## src/rtl/mem_wb_stage.sv

```systemverilog
// ----------------------------------------------------------------------------
// mem_wb_stage
//
// Memory-access stage of the 5-stage pipelined RISC core. It holds the
// word-addressed data memory and the MEM/WB pipeline register. It drives the
// writeback mux and resolves branches and jumps. It also hosts the forwarding
// unit that selects the ALU-stage operand sources.
//
// Parameters
//   DEPTH : data-memory depth in 32-bit words (power of 2)
//   AW    : word-index width, log2(DEPTH)
//
// Ports
//   CLK, RST            clock (rising edge); synchronous active-high reset
//   ExMem_*             EX/MEM pipeline register contents (instruction in MEM)
//   IdEx_AddrRs/Rt      source registers of the instruction currently in EX
//   Flush, PCSrc        branch/jump resolution, combinational
//   FwdRs, FwdRt        operand selects: 10 EX/MEM, 01 MEM/WB, 00 register file
//   Dst_FeedBack        writeback data (register file + ALU forwarding mux)
//   MemWb_*             MEM/WB pipeline register contents
// ----------------------------------------------------------------------------
module mem_wb_stage #(
   parameter int DEPTH = 64,
   parameter int AW    = 6
) (
   input  logic        CLK,
   input  logic        RST,
   input  logic        ExMem_Jump,
   input  logic        ExMem_Branch,
   input  logic        ExMem_MemRead,
   input  logic        ExMem_MemtoReg,
   input  logic        ExMem_MemWrite,
   input  logic        ExMem_RegWrite,
   input  logic [31:0] ExMem_DataRt,
   input  logic [4:0]  ExMem_AddrRdRt,
   input  logic [31:0] ExMem_AluOut,
   input  logic        ExMem_ZeroFlag,
   input  logic [4:0]  IdEx_AddrRs,
   input  logic [4:0]  IdEx_AddrRt,
   output logic        Flush,
   output logic        PCSrc,
   output logic [1:0]  FwdRs,
   output logic [1:0]  FwdRt,
   output logic [31:0] Dst_FeedBack,
   output logic        MemWb_RegWrite,
   output logic [4:0]  MemWb_AddrRd,
   output logic [31:0] MemWb_ReadData,
   output logic [31:0] MemWb_AluOut
);

   // Forwarding select for one operand. The newer producer (EX/MEM) wins over
   // MEM/WB. A destination of r0 never forwards. A load sitting in MEM still
   // selects 2'b10 here; holding off a load-use consumer is the hazard unit's
   // job.
   function automatic logic [1:0] fwdSelect(
      input logic       exWrite,
      input logic [4:0] exDst,
      input logic       wbWrite,
      input logic [4:0] wbDst,
      input logic [4:0] srcReg
   );
      logic [1:0] sel;
      if (exWrite && (exDst != 5'd0) && (exDst == srcReg)) begin
         sel = 2'b10;
      end else if (wbWrite && (wbDst != 5'd0) && (wbDst == srcReg)) begin
         sel = 2'b01;
      end else begin
         sel = 2'b00;
      end
      return sel;
   endfunction

   // ------------------------------------------------------------------------
   // State
   // ------------------------------------------------------------------------
   logic [31:0]   dataMem_r [DEPTH];
   logic          memWbRegWrite_r;
   logic          memWbMemtoReg_r;
   logic [4:0]    memWbAddrRd_r;
   logic [31:0]   memWbReadData_r;
   logic [31:0]   memWbAluOut_r;

   // ------------------------------------------------------------------------
   // Combinational signals
   // ------------------------------------------------------------------------
   logic [AW-1:0] memIdx_s;
   logic [31:0]   memRdData_s;
   logic          pcSrc_s;
   logic          flush_s;
   logic [1:0]    fwdRs_s;
   logic [1:0]    fwdRt_s;
   logic [31:0]   dstFeedBack_s;
   logic          unusedInputs_s;

   // The byte offset and the bits above the memory size are dropped, so
   // addresses wrap modulo 4*DEPTH bytes.
   assign memIdx_s    = ExMem_AluOut[AW+1:2];

   // Asynchronous read. At an edge that also writes the same word, the old
   // content is what gets captured into MEM/WB.
   assign memRdData_s = dataMem_r[memIdx_s];

   // ExMem_MemRead is not needed: the read word is captured every cycle and
   // MemtoReg decides whether it reaches the register file.
   assign unusedInputs_s = ExMem_MemRead;

   // Data memory: reset clears every word; otherwise perform the store.
   always_ff @(posedge CLK) begin
      if (RST) begin
         for (int i = 0; i < DEPTH; i++) begin
            dataMem_r[i] <= 32'h0000_0000;
         end
      end else if (ExMem_MemWrite) begin
         dataMem_r[memIdx_s] <= ExMem_DataRt;
      end else begin
         dataMem_r[memIdx_s] <= dataMem_r[memIdx_s];
      end
   end

   // MEM/WB pipeline register: free-running capture with no stall or enable.
   always_ff @(posedge CLK) begin
      if (RST) begin
         memWbRegWrite_r <= 1'b0;
         memWbMemtoReg_r <= 1'b0;
         memWbAddrRd_r   <= 5'd0;
         memWbReadData_r <= 32'h0000_0000;
         memWbAluOut_r   <= 32'h0000_0000;
      end else begin
         memWbRegWrite_r <= ExMem_RegWrite;
         memWbMemtoReg_r <= ExMem_MemtoReg;
         memWbAddrRd_r   <= ExMem_AddrRdRt;
         memWbReadData_r <= memRdData_s;
         memWbAluOut_r   <= ExMem_AluOut;
      end
   end

   // Branch/jump resolution, writeback mux and forwarding selects.
   // The instruction in MEM is not squashed by its own Flush.
   always_comb begin
      pcSrc_s       = 1'b0;
      flush_s       = 1'b0;
      dstFeedBack_s = 32'h0000_0000;
      fwdRs_s       = 2'b00;
      fwdRt_s       = 2'b00;

      pcSrc_s = ExMem_Branch & ExMem_ZeroFlag;
      flush_s = pcSrc_s | ExMem_Jump;

      if (memWbMemtoReg_r) begin
         dstFeedBack_s = memWbReadData_r;
      end else begin
         dstFeedBack_s = memWbAluOut_r;
      end

      fwdRs_s = fwdSelect(ExMem_RegWrite, ExMem_AddrRdRt,
                          memWbRegWrite_r, memWbAddrRd_r, IdEx_AddrRs);
      fwdRt_s = fwdSelect(ExMem_RegWrite, ExMem_AddrRdRt,
                          memWbRegWrite_r, memWbAddrRd_r, IdEx_AddrRt);
   end

   assign PCSrc          = pcSrc_s;
   assign Flush          = flush_s;
   assign FwdRs          = fwdRs_s;
   assign FwdRt          = fwdRt_s;
   assign Dst_FeedBack   = dstFeedBack_s;
   assign MemWb_RegWrite = memWbRegWrite_r;
   assign MemWb_AddrRd   = memWbAddrRd_r;
   assign MemWb_ReadData = memWbReadData_r;
   assign MemWb_AluOut   = memWbAluOut_r;

endmodule
```

## config.mk

```make
export PLATFORM = asap7
export DESIGN_NAME = mem_wb_stage
export DESIGN_NICKNAME = d
export VERILOG_FILES = /design/src/rtl/mem_wb_stage.sv
export SDC_FILE = /design/constraint.sdc
export NUM_CORES = 2
export LEC_CHECK = 0
export BUFFER_PORTS_ARGS = -buffer_cell BUFx2_ASAP7_75t_R
export CORE_AREA = 1 1 66.2 66.4
export CORNER = TC
export CTS_CLUSTER_SIZE = 28
export DETAILED_ROUTE_END_ITERATION = 8
export DIE_AREA = 0 0 67.2 67.4
export GPL_ROUTABILITY_DRIVEN = 0
export PLACE_DENSITY = 0.65
export SETUP_SLACK_MARGIN = 2.0
export SLEW_MARGIN = 20
export SYNTH_ARGS = -nofsm -noshare
export SYNTH_HDL_FRONTEND = slang
export SYNTH_SLANG_ARGS = --single-unit
```

## constraint.sdc

```tcl
# times in ps, capacitances in fF
create_clock -name CLK -period 380 [get_ports CLK]
set_input_delay 76 -clock CLK [delete_from_list [all_inputs] [get_ports CLK]]
set_output_delay 76 -clock CLK [all_outputs]
set_load 2 [all_outputs]
```

# == Word-level counts from Yosys, hierarchy flattened ==
# Memories as Yosys holds them, arrays and structs flattened.
# Index checks and enable logic that the tools add are counted.
# totals
wordCells,39
input_bits,88
memories,1
mem_bits_rw,2048
reg_bits,71
# memory_table
memory,depth,word_bits,rd,rd_clocked_by_memory_dff,write_ports,line_no,text
dataMem_r,64,32,1,0,64,76,logic [31:0] dataMem_r [DEPTH];
# op_classes
bitwise_logic,3
muxes,17
n_eq_ne,4
n_reduce_logical,9
# ops
operator,n
$mux 32,3
$reduce_or 32->1,1
$eq 5x5->1,4
$mux 1,11
$reduce_bool 5->1,2
$logic_and 1x1->1,6
$mux 6,1
$mux 2,2
$or 1x1->1,2
$and 1x1->1,1

# == Depth between registers and ports, before layout ==
# logic_depth
ltp_word,6
mapped_depth,14

# == Least setup slack after synthesis ==
# OpenSTA, ideal clock, no wires.
# synth_path
path_type,in2reg
startpoint,in ExMem_AluOut[5]
endpoint,mem dataMem_r[22][3]
cell_stages,11
setup_slack_ps,-9.4
required_time_ps,359.9
arrival_ps,369.3
setup_ps,20.1
path_buffers,5
cell_sequence,BUFx2 INVx1 OR3x1 BUFx2 BUFx2 AO21x1 AND5x1 AO22x1 BUFx6f BUFx6f OAI22x1
# synth_lines
item,line_no,text
from (decl),36,"input logic [31:0] ExMem_AluOut,"
to (decl),76,

==> qor.txt <==
worst-skew pair later-pin latency - 134 ps
port bufs - 194
Avg Vias per Cell - 10.0
top_reg_cell synth - DFFHQNx1
Avg Inst Size Synth - 0.149 µm²
Worst Clk Skew - 19.4 ps
R2R Setup Slk - -12 ps
post-synthesis sequential area ratio - 41.7%
Critical Path End Type - flop
die extent in x - 67.2 µm
Detailed Route Iter0 Violations - 2736
DPL Wire Length - 35900 µm
PnR worst setup slack - -41.4 ps
R2R cell count - 10
share of cells above drive strength 1 - 30.3%
Setup-failing EPs final - 1467
Tcrit/Tclk final - 111%
Hold Path Class - input pin to flop
power density cells - 8930 mW/mm²
Slew Limit Fails - 0
final wirelength - 51400 µm
number of core rows - 241
Routed Antenna Nets - 0
Max FO, Critical Path - 28
Period minus WS final - 421 ps
Area growth syn-to-layout - 14.1%
status - finished, violations left
M3 wire len - 24200 µm
largest net degree at the start of global routing - 136
clk slew on worst S/H paths - 18 ps
Slew Limit Headroom - 31.8%
1st-pass router iterations - 6
H-tree lvl count - 3
Ys Warns - 1
WS Path Type - input pin to flop
first-pass GRT wire length - 68500 µm
top-count cell post-synth - DFFHQNx1
vias in the first global route - 96.1k
fmax - 2.37 GHz
fin nets - 10.8k
Initial Utilization - 35.0%
clock sink count - 2119
Routed WL per cell - 4.47 µm
Die Area - 0.00453 mm²
leakage - 1.69 µW
syn_nets - 10.0k
post-synth top area share - 41.7%
post-layout util - 39.9%
DRC Markers - 0
adder-cell area share of the yosys netlist - 0%
routed length on M2 - 16300 µm
Synth cell types - 44
grt total ovfl - 0
XOR/XNOR Fraction of Synth Area - 0.216%
unrepaired setup endpoints after global routing - true
Die H - 67.4 µm
CTS Buffer Depth - 4
Num CTS Buffers - 117
core area - 0.00424 mm²
busiest grt layer - M2
Post-synth top cells - DFFHQNx1 (2119), OR3x1 (1952), OAI22x1 (1234), OAI21x1 (1104), BUFx2 (911)
Fin. Hold Viols - 0
M4 Use GR - 5.09%
Mapped Cells - 9933
post-synth top area cell - DFFHQNx1
Simple-Gate Fraction of Synth Area - 16.4%
Ports - 196
top post-synthesis cells by area - DFFHQNx1 (42%), OAI22x1 (12%), OR3x1 (12%)
DR vias - 115k
main combinational cell family by area after synthesis - compound AO/OA/AOI/OAI gates
total track usage - 12.6%
peak supply drop - 0.00862 V
ys async rst share - 0%
Setup crit start kind - input pin
failing checks - negative setup slack
Mapped Area - 0.00148 mm²
M2 Use GR - 27.7%
CTS Root Buffer Type - BUFx16f
max-cap violations - 0
# diodes - 0
total power - 15100 µW
CTS tree - built
synthesized flop and latch total - 2119
Compound-Gate Fraction of Synth Area - 32.9%
worst slew pin tran - 218 ps
Worst EP required - 484 ps
Worst Hold Depth - 5
routing usage on M3 - 24.9%
M4 routed WL - 8280 µm
worst endpoint data arrival time - 525 ps
## power breakdown
group	internal, µW	switching (µW)
registers	6700	44.4
logic	856	1300
clock network	3740	2460
total	11300	3810
## through the flow
step | hold slack [ps] | cells | cell area (µm²) | setup TNS, ps | worst slack (ps)
final | 24.4 | 11500 | 1690 | -14337 | -41.4
after global routing | 15.8 | 11500 | 1690 | -5197 | -33.2
after CTS | 2.86 | 11300 | 1640 | -1064 | -39.2
after detailed placement | 51.1 | 10900 | 1560 | -271929 | -167
after global placement | 50.6 | 10900 | 1560 | -268261 | -168
after floorplan | 49.7 | 9933 | 1490 | -641 | -1.52
## per-layer routing
| layer | vias up | share of wire [%] |
|---|---|---|
| M3 | 11000 | 47 |
| M6 | 12 | 0.21 |
| M2 | 65200 | 32 |
| M5 | 40 | 4.7 |
| M1 | 38000 | - |
| M7 | - | 0.19 |
| M4 | 988 | 16 |
## kinds of logic after synthesis
logic type	after synthesis
flip-flops	2119
AND/OR/NAND/NOR	2742
AO/OA/AOI/OAI	3611
XOR/XNOR	20
buffers and inverters	1441
## sequential cells by signal (all words and copies together) (netlist names)
name / flops
dataMem_r: 2048
MemWb_AluOut: 32
MemWb_ReadData: 32
MemWb_AddrRd: 5
MemWb_RegWrite: 1
memWbMemtoReg_r: 1
## path summary, 6_finish.rpt
path	start	to
min	ExMem_DataRt[0]	dataMem_r[14][0]$_SDFFCE_PN0P_
max reg2reg	dataMem_r[56][17]$_SDFFCE_PN0P_	dataMem_r[38][17]$_SDFFCE_PN0P_
min reg2reg	dataMem_r[48][3]$_SDFFCE_PN0P_	dataMem_r[48][3]$_SDFFCE_PN0P_
max	ExMem_AluOut[2]	dataMem_r[38][17]$_SDFFCE_PN0P_
## cell type report
| type | instances | area, µm² |
|---|---|---|
| clock buffers | 185 | 63.5 |
| clock inverters | 23 | 3.08 |
| fillers | 17300 | 2550 |
| inverters | 121 | 5.79 |
| multi-input cells | 6373 | 738 |
| flip-flops and latches | 2119 | 618 |
| well taps | 725 | 21.1 |
| repair buffers | 1945 | 242 |
| repair inverters | 1 | 0.117 |
## repair_timing
| item | 4_1_cts | 5_1_grt |
|---|---|---|
| hold buffers | 136 | 0 |
| pin swaps | 23 | 170 |
| endpoints found under the hold margin | 44 | 0 |
| gates cloned | 3 | 48 |
| gates resized for setup | 67 | 499 |
| endpoints found under the setup margin | 531 | 1770 |
| setup buffers | 26 | 174 |
## placed cells by master, fill, tap and decap left out, types with 239 or more instances in the layout
cell,Yosys,routed
AND2x2,239,239
AO21x1,496,442
AO31x2,328,328
BUFx2,911,334
BUFx3,139,705
BUFx6f,179,661
DFFHQNx1,2119,2118
NAND2x1,316,314
OAI21x1,1104,1104
OAI22x1,1234,1234
OR3x1,1952,1950
## worst max-delay path: stages
cell,delay [ps]
BUFx12f,14
BUFx6f,26
BUFx12f,17
BUFx12f,22
OR3x1,43
OA211x2,36
AO31x2,23
AO31x2,24
AND4x1,24
BUFx6f,22
AO22x2,34
BUFx12f,22
BUFx12f,40
OAI22x1,16
Power figures use the tool's default switching activity.
